<file path="config.mk">
export PLATFORM = ihp-sg13g2
export DESIGN_NAME = vga_ordered_dither
export DESIGN_NICKNAME = d
export VERILOG_FILES = /design/src/rtl/vga_ordered_dither.sv
export SDC_FILE = /design/constraint.sdc
export NUM_CORES = 1
export LEC_CHECK = 0
export ABC_AREA = 1
export ABC_CLOCK_PERIOD_IN_PS = 2800
export BUFFER_PORTS_ARGS = -buffer_cell sg13g2_buf_4
export CORE_ASPECT_RATIO = 1.25
export CORE_MARGIN = 20
export CORE_UTILIZATION = 40
export DETAILED_ROUTE_END_ITERATION = 10
export HOLD_SLACK_MARGIN = 0.12
export MAX_ROUTING_LAYER = Metal4
export PLACE_DENSITY_LB_ADDON = 0.1
export SYNTH_ARGS = -nofsm -noshare
export SYNTH_HDL_FRONTEND = slang
export SYNTH_SLANG_ARGS = --single-unit
</file>
<file path="constraint.sdc">
create_clock -name clk -period 2.8 [get_ports clk]
set_input_delay 0.56 -clock clk [delete_from_list [all_inputs] [get_ports clk]]
set_output_delay 0.56 -clock clk [all_outputs]
set_load 0.05 [all_outputs]
</file>
<file path="src/rtl/vga_ordered_dither.sv">
// Pixel-rate colour reduction from IN_WIDTH to OUT_WIDTH bits, by saturation or 4x4 Bayer dithering.
// Colour and sync share a 2 pix_ce latency; pix_ce=0 freezes every register (no other backpressure).
module vga_ordered_dither #(
    parameter int IN_WIDTH    = 6,
    parameter int OUT_WIDTH   = 4,
    parameter int MODE        = 1,
    parameter bit SYNC_ACTIVE = 1'b0
) (
    input  logic                 clk,
    input  logic                 resetn,
    input  logic                 pix_ce,
    input  logic [IN_WIDTH-1:0]  in_r,
    input  logic [IN_WIDTH-1:0]  in_g,
    input  logic [IN_WIDTH-1:0]  in_b,
    input  logic                 in_hsync,
    input  logic                 in_vsync,
    output logic [OUT_WIDTH-1:0] vga_r,
    output logic [OUT_WIDTH-1:0] vga_g,
    output logic [OUT_WIDTH-1:0] vga_b,
    output logic                 vga_hs,
    output logic                 vga_vs
);
    localparam int SHIFT = IN_WIDTH - OUT_WIDTH;
    localparam int SW    = IN_WIDTH + 1;
    localparam logic [SW-1:0] OUT_MAX = SW'((1 << OUT_WIDTH) - 1);
    localparam logic SYNC_IDLE = ~SYNC_ACTIVE;

    if (SHIFT < 1 || SHIFT > 4) begin : g_bad_shift
        $error("vga_ordered_dither: IN_WIDTH-OUT_WIDTH must be in 1..4");
    end

    function automatic logic [3:0] bayer(input logic [1:0] row, input logic [1:0] col);
        logic [3:0] v;
        case ({row, col})
            4'h0: v = 4'd0;
            4'h1: v = 4'd8;
            4'h2: v = 4'd2;
            4'h3: v = 4'd10;
            4'h4: v = 4'd12;
            4'h5: v = 4'd4;
            4'h6: v = 4'd14;
            4'h7: v = 4'd6;
            4'h8: v = 4'd3;
            4'h9: v = 4'd11;
            4'hA: v = 4'd1;
            4'hB: v = 4'd9;
            4'hC: v = 4'd15;
            4'hD: v = 4'd7;
            4'hE: v = 4'd13;
            default: v = 4'd5;
        endcase
        return v;
    endfunction

    logic       hs_prev;
    logic       vs_prev;
    logic       h_edge;
    logic       v_edge;
    logic [1:0] x;
    logic [1:0] y;
    logic [3:0] thr;

    assign h_edge = (in_hsync == SYNC_ACTIVE) && (hs_prev == SYNC_IDLE);
    assign v_edge = (in_vsync == SYNC_ACTIVE) && (vs_prev == SYNC_IDLE);
    assign thr    = bayer(y, x) >> (4 - SHIFT);

    // Phase follows the undelayed syncs; a vsync edge overrides the line increment.
    always_ff @(posedge clk or negedge resetn) begin
        if (!resetn) begin
            x       <= 2'd0;
            y       <= 2'd0;
            hs_prev <= SYNC_IDLE;
            vs_prev <= SYNC_IDLE;
        end else if (pix_ce) begin
            hs_prev <= in_hsync;
            vs_prev <= in_vsync;
            if (h_edge) x <= 2'd0;
            else        x <= x + 2'd1;
            if (v_edge)      y <= 2'd0;
            else if (h_edge) y <= y + 2'd1;
        end
    end

    logic [IN_WIDTH-1:0]  chan_in [3];
    logic [SW-1:0]        s_next  [3];
    logic [SW-1:0]        s_d     [3];
    logic [SW-1:0]        scaled  [3];
    logic [OUT_WIDTH-1:0] q_next  [3];
    logic [OUT_WIDTH-1:0] q_d     [3];
    logic                 hs_d;
    logic                 vs_d;

    assign chan_in[0] = in_r;
    assign chan_in[1] = in_g;
    assign chan_in[2] = in_b;

    // One extra sum bit keeps full-scale plus threshold from wrapping to zero.
    always_comb begin
        for (int c = 0; c < 3; c++) begin
            s_next[c] = SW'(chan_in[c]);
            scaled[c] = s_d[c];
            if (MODE == 1) begin
                s_next[c] = SW'(chan_in[c]) + SW'(thr);
                scaled[c] = s_d[c] >> SHIFT;
            end
            q_next[c] = (scaled[c] > OUT_MAX) ? '1 : scaled[c][OUT_WIDTH-1:0];
        end
    end

    always_ff @(posedge clk or negedge resetn) begin
        if (!resetn) begin
            for (int c = 0; c < 3; c++) begin
                s_d[c] <= '0;
                q_d[c] <= '0;
            end
            hs_d   <= SYNC_IDLE;
            vs_d   <= SYNC_IDLE;
            vga_hs <= SYNC_IDLE;
            vga_vs <= SYNC_IDLE;
        end else if (pix_ce) begin
            for (int c = 0; c < 3; c++) begin
                s_d[c] <= s_next[c];
                q_d[c] <= q_next[c];
            end
            hs_d   <= in_hsync;
            vs_d   <= in_vsync;
            vga_hs <= hs_d;
            vga_vs <= vs_d;
        end
    end

    assign vga_r = q_d[0];
    assign vga_g = q_d[1];
    assign vga_b = q_d[2];

endmodule

</file>
==> summary.md, run 1 <==
| Metric | Value |
|---|---|
| RSZ-0062 raised after global routing | `no` |
| Normalized max-slew margin | `between 90% and 100%` |
| Metal4 wire len | `52 um` |
| Nets@finish | `251` |
| Die Y | `about 130 um` |
| Final worst-path cycle share | `approximately 44%` |
| Fmax | `814.2 MHz` |
| Initial Util | `42.97%` |
| Fin cells | `233` |
| Placed instance count | `217` |
| Hold path depth | `2` |
| Gp weighted congestion | `around 0.65` |
| Status | `complete, no violations` |
| Worst-Skew Late Latency | `0.22 ns` |
| Routed WL | `between 4000 and 5000 um` |
| H-tree depth | `3` |
| Fin. Hold Viols | `0` |
| R2r worst-path depth | `9` |
| Post-route ant nets | `0` |
| Initial DRC Count | `53` |
| Power Dens Cells | `between 300 and 400 nW/um^2` |
| Max-fanout violation count | `0` |
| Root Driver | `buf_4` |
| Antenna diode instance count | `0` |
| Peak supply drop | `0.001644 V` |
| Pint | `910.1 uW` |
| Critical Path End Type | `flop` |
| CTS tree | `built` |
| Fin util | `53.97%` |
| #FFs+latches synth | `33` |
| Die width | `approximately 110 um` |
| Synth area leader | `dfrbpq_1` |
| Wire length per cell | `20.76 um` |
| Gr ovfl total | `0` |
| Hpwl dp | `3920 um` |
| Switch Pwr | `256.5 uW` |
| Setup fix buffers added after clock tree synthesis | `0` |
| Vias in the first global route | `1,299` |
| Tapcell count | `0` |
| DRC viols | `0` |
| Antenna violations before repair | `0` |
| Switching share of power | `21.98%` |
| Final Power | `1.167 mW` |
| Worst EP arrival | `1.33 ns` |
| Sequential standard cell area | `between 1500 and 2000 sq um` |
| Compound-Gate Fraction of Synth Area | `14.22%` |
| Post-synthesis simple-gate area fraction | `17.76%` |
| Core Footprint | `~6500 sq um` |
| Hold_buf cts | `0` |
| Worst slew pin tran | `0.1959 ns` |
| Leakage dissipation | `203.1 nW` |
| Dpl ws | `1.419 ns` |
| First-pass GRT wire length | `7898 um` |
| Yosys cell types | `16` |
| Syn. warnings | `1` |
| Synthesis-to-layout area growth | `25.59%` |
| Resized cells post-CTS | `0` |
| Vias/cell | `5.292` |
| Area of the multi-input gates | `903.6 sq um` |
| Setup Crit Path Kind | `flop to flop` |
| Mapped Nets | `198` |
| Flop pwr share | `around three fifths` |
| Fin. max-slew vios | `0` |
| WL Metal3 | `2072 um` |
| IO buf count | `36` |
| Max clock buf depth | `2` |
| Crit path max fanout | `5` |
| Largest family of logic cells by synthesized area | `simple AND/OR/NAND/NOR gates` |
| Router iterations before antenna repair | `4` |
| Hold Path Class | `flop to flop` |
| Clk slew on worst S/H paths | `0.04 ns` |
| Reg2reg setup slack | `1.57 ns` |
| Multiplexer share of the synthesized area | `0%` |
| Synth Instances | `175` |
| Post-route cell area | `3491 sq um` |
| Seq/Total Area, Yosys | `between 50% and 60%` |
| Xor/xnor share of the synthesized area | `less than 1%` |
| Metal2 wire length | `2712 um` |
| Syn Area/Cell | `15.88 sq um` |
| Total negative slack | `0 ns` |
| Clock tree sinks | `33` |
| Layout Skew | `0.003578 ns` |
| Total Routing Usage GR | `6.857%` |
| Via count | `1,233` |
| Startpoint Class | `flop` |
| Worst setup margin | `1.572 ns` |
| Layout cell share with drive strength beyond 1 | `20.60%` |
| Fillers | `around 380` |
| DP Area | `about 3300 sq um` |
| FP Rows | `23` |
| CP Data Required Time | `2.90 ns` |
| Hold WS | `0.2818 ns` |
| I/O Pins | `37` |
| Synth top area cells | `dfrbpq_1, inv_1, nand2_1` |
| DIE AREA | `approximately 15,000 sq um` |
| Crit path time final | `1.228 ns` |
| Max cap viols | `0` |
| Power share of the clock group | `just over 20%` |
| Final setup fails | `0` |
| Combinational share of power | `17.6%` |
| Largest net degree at the start of global routing | `9` |
| Synthesized area | `2780 sq um` |
| TritonCTS buffer count | `9` |
| Top-area cell type share of the netlist area | `58.17%` |
==> registers in the layout, indices dropped and copies added, names as in the netlist <==
signal	count
x	1
vga_hs	1
vs_d	1
s_d	15
vga_g	4
vga_vs	1
hs_d	1
y	1
vga_r	4
vga_b	4
==> cells in the final DEF, fill, tap and decap left out, drive strengths merged <==
cell type	Yosys	layout
buf	7	58
inv	34	41
dfrbpq	33	33
nand2	24	24
nor2	16	16
o21ai	16	16
nand3	13	13
a22oi	12	12
a21oi	9	9
a21o	3	3
nor2b	3	3
nand3b	3	3
xnor2	1	1
or2	1	1
==> cells in the mapped netlist, drive strengths merged <==
master	instances
a22oi	12
nor2b	3
a21oi	9
or2	1
nand2	24
xnor2	1
nor2	16
o21ai	16
buf	7
nand3b	3
dfrbpq	33
nand3	13
a21o	3
inv	34
==> worst paths after layout <==
| check | startpoint | end |
|---|---|---|
| worst max-delay path | y[0]$_DFFE_PN0P_ | s_d[5]$_DFFE_PN0P_ |
| worst min-delay path | s_d[5]$_DFFE_PN0P_ | vga_b[3]$_DFFE_PN0P_ |
| worst max register to register | y[0]$_DFFE_PN0P_ | s_d[5]$_DFFE_PN0P_ |
| worst min register to register | s_d[5]$_DFFE_PN0P_ | vga_b[3]$_DFFE_PN0P_ |
| max in group asynchronous | resetn | s_d[5]$_DFFE_PN0P_ |
| min in group asynchronous | resetn | s_d[18]$_DFFE_PN0P_ |
==> layout make-up <==
class                      count  share of cell area (%)
sequential                    33                   46.31
multi-input combinational    101                   25.88
timing repair buffer          49                   17.67
inverter                      34                   5.301
clock buffer                   9                   3.742
clock inverter                 7                   1.091
==> power groups by stage <==
stage	registers (mW)	clock network, mW	logic, mW
after floorplan	0.766	0	0.0930
after global placement	0.728	0	0.205
after detailed placement	0.729	0	0.209
after CTS	0.724	0.247	0.209
after global routing	0.728	0.270	0.227
final	0.723	0.239	0.205
==> worst max-delay path: stages (launching register included) <==
cell and delay, ns:
dfrbpq_1 0.22, buf_1 0.15, xnor2_1 0.16, nand2_1 0.07, nand3_1 0.13, nor2b_2 0.11
nand2_1 0.10, nand2_1 0.05, nand3_1 0.07, nand2_1 0.04
==> per-layer routing <==
| layer | global-route usage, % | part of all wire [%] |
|---|---|---|
| Metal2 | 13.16 | 56 |
| Metal5 | - | 0 |
| Metal3 | 7.296 | 43 |
| Metal4 | 0 | 1.1 |
==> cells by family (layout without fill, tap and decap cells) <==
logic type,Yosys count,in the layout
buffers and inverters,41,99
AOI/OAI and AO/OA,40,40
and+or+nand+nor,60,60
DFF,33,33
xor gates and xnor gates,1,1
Power figures use the tool's default switching activity.
==> run 2, diff against run 1 <==
--- a/config.mk
+++ b/config.mk
@@ -6,7 +6,7 @@
 export NUM_CORES = 1
 export LEC_CHECK = 0
 export ABC_AREA = 1
-export ABC_CLOCK_PERIOD_IN_PS = 2800
+export ABC_CLOCK_PERIOD_IN_PS = 1000
 export BUFFER_PORTS_ARGS = -buffer_cell sg13g2_buf_4
 export CORE_ASPECT_RATIO = 1.25
 export CORE_MARGIN = 20
==> constraint.sdc (replaced) <==
create_clock -name clk -period 1 [get_ports clk]
set_input_delay 0.2 -clock clk [delete_from_list [all_inputs] [get_ports clk]]
set_output_delay 0.2 -clock clk [all_outputs]
set_load 0.05 [all_outputs]
==> summary.md, run 2 (synthesis results as in run 1) <==
| Metric | Value |
|---|---|
| Largest net degree at the start of global routing | `9` |
| RR Startpoint | `y[0]$_DFFE_PN0P_` |
| Antenna diode instance count | `0` |
| Root Driver | `buf_4` |
| Wire length per cell | `21.29 um` |
| H-tree depth | `3` |
| Power Dens Cells | `918.6 nW/um^2` |
| Layout cell share with drive strength beyond 1 | `24.59%` |
| Die Y | `roughly 130 um` |
| Initial DRC Count | `between 80 and 90` |
| Hold path start | `pix_ce` |
| Synthesis-to-layout area growth | `31.20%` |
| Fillers | `364` |
| Most common cell after layout, fill and taps aside | `buf_4` |
| Layout Skew | `approximately 0.0038 ns` |
| Setup Crit Path Kind | `flop to flop` |
| TritonCTS buffer count | `9` |
| Fin. max-slew vios | `0` |
| Vias in the first global route | `1,345` |
| Die width | `114.6 um` |
| Max clock buf depth | `2` |
| CP most frequent cell | `nand2_1` |
| Worst setup margin | `0.004978 ns` |
| Fin cells | `244` |
| Final worst-path cycle share | `about 100%` |
| Biggest register | `s_d` |
| Critical Path End Type | `flop` |
| Clock tree sinks | `33` |
| Worst EP arrival | `1.11 ns` |
| Critical path buffers and inverters | `0` |
| Tapcell count | `0` |
| Via count | `roughly 1,300` |
| Cell family with most CP delay | `simple AND/OR/NAND/NOR gates` |
| First-pass GRT wire length | `8164 um` |
| Normalized max-slew margin | `between 90% and 100%` |
| Most frequent cells in the layout | `buf_4, inv_1, dfrbpq_1, nand2_1, o21ai_1` |
| Crit path max fanout | `3` |
| Cell chain of the critical path | `xnor2_1 -> nand2_1 -> nand3_1 -> nor2b_2 -> nand2_1 -> nand2_1 -> nand3_1 -> nand2_1` |
| Hpwl dp | `4023 um` |
| Antenna violations before repair | `0` |
| Initial Util | `between 40% and 50%` |
| FP Rows | `23` |
| Core Footprint | `roughly 6500 sq um` |
| DIE AREA | `15,260 sq um` |
| Fmax | `1005 MHz` |
| Max-fanout violation count | `0` |
| Vias/cell | `5.406` |
| Routed WL | `~5200 um` |
| Clk slew on worst S/H paths | `~0.040 ns` |
| Hold Path Class | `input port to flop` |
| Total Routing Usage GR | `a little over 7%` |
| Slowest stage delay, CP | `roughly 0.2 ns` |
| Max FFs per register | `15` |
| Crit path time final | `0.9950 ns` |
| RSZ-0062 raised after global routing | `yes` |
| Worst-Skew Late Latency | `roughly 0.23 ns` |
| Worst slew pin tran | `0.2200 ns` |
| Peak supply drop | `0.009753 V` |
| IO buf count | `36` |
| Leakage dissipation | `197.7 nW` |
| CTS tree | `built` |
| Hold WS | `0.1487 ns` |
| Router iterations before antenna repair | `4` |
| Status | `complete, no violations` |
| Placed instance count | `around 220` |
| DRC viols | `0` |
| Startpoint Class | `flop` |
| Worst-path cell with the longest stage delay | `dfrbpq_2` |
| I/O Pins | `37` |
| Gr ovfl total | `0` |
| Fin. Hold Viols | `0` |
| Final setup fails | `0` |
| Post-route ant nets | `0` |
| Gp weighted congestion | `around 0.66` |
| Nets@finish | `~260` |
| Max cap viols | `0` |
| Dpl ws | `-0.05700 ns` |
| CP Data Required Time | `about 1.1 ns` |
| CP startpoint | `y[0]$_DFFE_PN0P_` |
run 2: changes by cell type in the layout (fill, tap and decap cells not counted):
| cell | delta |
|---|---|
| buf_1 | +2 |
| buf_2 | +5 |
| buf_8 | +2 |
| dfrbpq_1 | -1 |
| dfrbpq_2 | +1 |
| dlygate4sd3_1 | +2 |
| nor2_1 | -4 |
| nor2_2 | +4 |
run 2: power by group:
part | switching, mW | internal (mW)
Clock | 0.338 | 0.350
Sequential | 0.0523 | 1.97
Combinational | 0.366 | 0.272
run 2: area by class of cell:
class                      count  area (sq um)  share of cell area (%)
sequential                    33          1618                   44.38
clock buffer                   9         130.6                   3.582
timing repair buffer          60         756.6                   20.75
multi-input combinational    101         918.1                   25.17
clock inverter                 7         38.10                   1.045
inverter                      34         185.1                   5.075
run 2: routing by layer:
metal	vias up	share of wire, %	GRT usage, %	wire length [um]
Metal1	726	-	-	-
Metal4	0	1.3	0	65
Metal3	18	40	7.345	2072
Metal5	-	0	-	0
Metal2	575	59	13.71	3056
run 2: repair_timing:
action | 4_1_cts | 5_1_grt
gates resized for setup | 2 | 5
hold buffers | 2 | 0
setup buffers | 3 | 2
pin swaps | 3 | 5
hold endpoints to repair | 2 | 0
endpoints found under the setup margin | 5 | 11
run 2: final timing paths:
check / end / slack [ns] / cells past startpoint
min reg2reg: s_d[18]$_DFFE_PN0P_ / 0.29 / 2
min in group asynchronous: s_d[20]$_DFFE_PN0P_ / 0.18 / 1
min: vs_d$_DFFE_PN1P_ / 0.15 / 2
max in group asynchronous: vs_d$_DFFE_PN1P_ / 0.54 / 2
max reg2reg: s_d[5]$_DFFE_PN0P_ / 0.005 / 8
max: s_d[5]$_DFFE_PN0P_ / 0.005 / 8
run 2: stage by stage:
step	TNS (ns)	instance area [sq um]	total power [mW]	utilization, %
floorplan	0	2780	2.405	-
global placement	0	3375	2.625	52.17
detailed placement	-0.1120	3375	2.643	52.17
CTS	-0.001486	3616	3.362	55.90
global route	-0.4875	3647	3.484	56.38
finish	0	3647	3.350	56.38
==> run 3, diff against run 2 <==
--- a/config.mk
+++ b/config.mk
@@ -10,11 +10,12 @@
 export BUFFER_PORTS_ARGS = -buffer_cell sg13g2_buf_4
 export CORE_ASPECT_RATIO = 1.25
 export CORE_MARGIN = 20
-export CORE_UTILIZATION = 40
+export CORE_UTILIZATION = 48
 export DETAILED_ROUTE_END_ITERATION = 10
 export HOLD_SLACK_MARGIN = 0.12
 export MAX_ROUTING_LAYER = Metal4
 export PLACE_DENSITY_LB_ADDON = 0.1
+export SLEW_MARGIN = 20
 export SYNTH_ARGS = -nofsm -noshare
 export SYNTH_HDL_FRONTEND = slang
 export SYNTH_SLANG_ARGS = --single-unit
==> summary.md, run 3 (synthesis results as in run 1) <==
| Metric | Value |
|---|---|
| Status | `complete, but fails checks` |
| Failing checks | `negative setup slack` |
| RR Endpoint | `s_d[5]$_DFFE_PN0P_` |
| Slowest stage delay, CP | `0.22 ns` |
| Cell chain of the critical path | `buf_2 -> nand3_1 -> nand2_1 -> nand3_1 -> nor2b_2 -> nand3_1 -> nand3_1 -> nand2_1` |
| Tapcell count | `0` |
| Clk slew on worst S/H paths | `0.04 ns` |
| Initial DRC Count | `72` |
| Via count | `1,325` |
| Hpwl dp | `3869 um` |
| Router iterations before antenna repair | `4` |
| Max FFs per register | `15` |
| DRC viols | `0` |
| Hold Path Class | `input port to asynchronous set/reset pin` |
| Reg2reg setup slack | `-0.03 ns` |
| Synthesis-to-layout area growth | `31.01%` |
| Biggest register | `s_d` |
| Crit path max fanout | `6` |
| Final setup fails | `3` |
| Worst slew pin tran | `between 0.2 and 0.25 ns` |
| Worst-Skew Late Latency | `approximately 0.22 ns` |
| Initial Util | `51.74%` |
| Post-route ant nets | `0` |
| Crit path time final | `1.028 ns` |
| Layout Skew | `0.005638 ns` |
| TritonCTS buffer count | `9` |
| Fin. Hold Viols | `0` |
| Antenna violations before repair | `0` |
| Dpl ws | `-0.05050 ns` |
| Routed WL | `4967 um` |
| Normalized max-slew margin | `91.43%` |
| Startpoint Class | `flop` |
| R2r worst-path depth | `8` |
| Most common cell after layout, fill and taps aside | `buf_4` |
| Largest net degree at the start of global routing | `9` |
| Max clock buf depth | `2` |
| H-tree depth | `3` |
| Antenna diode instance count | `0` |
| Leakage dissipation | `132.6 nW` |
| IO buf count | `36` |
| Cell family with most CP delay | `simple AND/OR/NAND/NOR gates` |
| Total Routing Usage GR | `between 7 and 8%` |
| Max-fanout violation count | `0` |
| Worst setup margin | `-0.02838 ns` |
| Max cap viols | `0` |
| Wire length per cell | `around 20 um` |
| CP most frequent cell | `nand3_1` |
| Die width | `approximately 110 um` |
| First-pass GRT wire length | `7920 um` |
| Layout cell share with drive strength beyond 1 | `22.27%` |
| Root Driver | `buf_4` |
| Peak supply drop | `0.009820 V` |
| Core Footprint | `approximately 5400 sq um` |
| Fillers | `271` |
| Fmax | `972.4 MHz` |
| Die Y | `~130 um` |
| RSZ-0062 raised after global routing | `yes` |
| Critical Path End Type | `flop` |
| Area of the multi-input gates | `between 900 and 1000 sq um` |
| Power Dens Cells | `908.8 nW/um^2` |
| Fin. max-slew vios | `0` |
| DIE AREA | `13,520 sq um` |
| CTS tree | `built` |
| I/O Pins | `37` |
| Total negative slack | `-0.05451 ns` |
| Gr ovfl total | `0` |
| Most frequent cells in the layout | `buf_4, inv_1, dfrbpq_1, nand2_1, buf_1` |
| Critical path buffers and inverters | `1` |
| Setup Crit Path Kind | `flop to flop` |
| Clock tree sinks | `33` |
| CP Data Required Time | `between 1 and 1.5 ns` |
| FP Rows | `21` |
| Sequential standard cell area | `1618 sq um` |
| Gp weighted congestion | `0.6742` |
| Vias/cell | `~5.4` |
| RR Startpoint | `y[0]$_DFFE_PN0P_` |
| Worst-path cell with the longest stage delay | `dfrbpq_2` |
| Nets@finish | `265` |
| Vias in the first global route | `around 1,300` |
| Worst EP arrival | `1.13 ns` |
| Final worst-path cycle share | `102.8%` |
[run 3: power by group]
part	switching [mW]	internal, mW
registers	0.0554	1.97
logic	0.357	0.257
clock network	0.318	0.350
total	0.730	2.58
[run 3: repair_timing]
| item | in CTS | in global routing |
|---|---|---|
| setup endpoints to repair | 7 | 13 |
| hold endpoints to repair | 1 | 1 |
| pin swaps | 2 | 3 |
| setup buffers | 1 | 4 |
| hold buffers | 1 | 1 |
| resized for setup | 2 | 1 |
[run 3: metrics by stage]
step / hold WS (ns) / util [%] / power [mW] / std cells / instance area [sq um]
6_report: 0.1783 / 67.78 / 3.309 / 247 / 3642
5_1_grt: 0.1655 / 67.78 / 3.468 / 247 / 3642
4_1_cts: 0.1240 / 66.87 / 3.323 / 242 / 3593
3_5_place_dp: 0.2812 / 63.19 / 2.642 / 224 / 3395
3_3_place_gp: 0.2732 / 63.19 / 2.623 / 224 / 3395
2_1_floorplan: 0.2675 / - / 2.405 / 175 / 2780
[run 3: per-layer routing]
| metal | vias to the layer above | track usage, % | wire length, um |
|---|---|---|---|
| Metal2 | 565 | 15.15 | 2793 |
| Metal3 | 28 | 7.656 | 2016 |
| Metal5 | - | - | 0 |
| Metal4 | 0 | 0 | 158 |
| Metal1 | 732 | - | - |
[run 3: final cells by class]
cell class,count,share of cell area [%]
Multi-Input combinational cell,101,25.01
Clock buffer,9,3.587
Timing Repair Buffer,63,20.83
Inverter,34,5.082
Sequential cell,33,44.44
Clock inverter,7,1.046
[run 3: worst max-delay path by stage]
stage,depth (start not counted),from,slack (ns),endpoint
after CTS,7,y[0]$_DFFE_PN0P_,0.001,s_d[12]$_DFFE_PN0P_
after floorplan,9,y[0]$_DFFE_PN0P_,0.07,s_d[12]$_DFFE_PN0P_
after global placement,8,y[0]$_DFFE_PN0P_,0.001,s_d[12]$_DFFE_PN0P_
after global routing,9,y[0]$_DFFE_PN0P_,-0.11,s_d[3]$_DFFE_PN0P_
final,8,y[0]$_DFFE_PN0P_,-0.03,s_d[5]$_DFFE_PN0P_
after detailed placement,8,y[0]$_DFFE_PN0P_,-0.05,s_d[12]$_DFFE_PN0P_
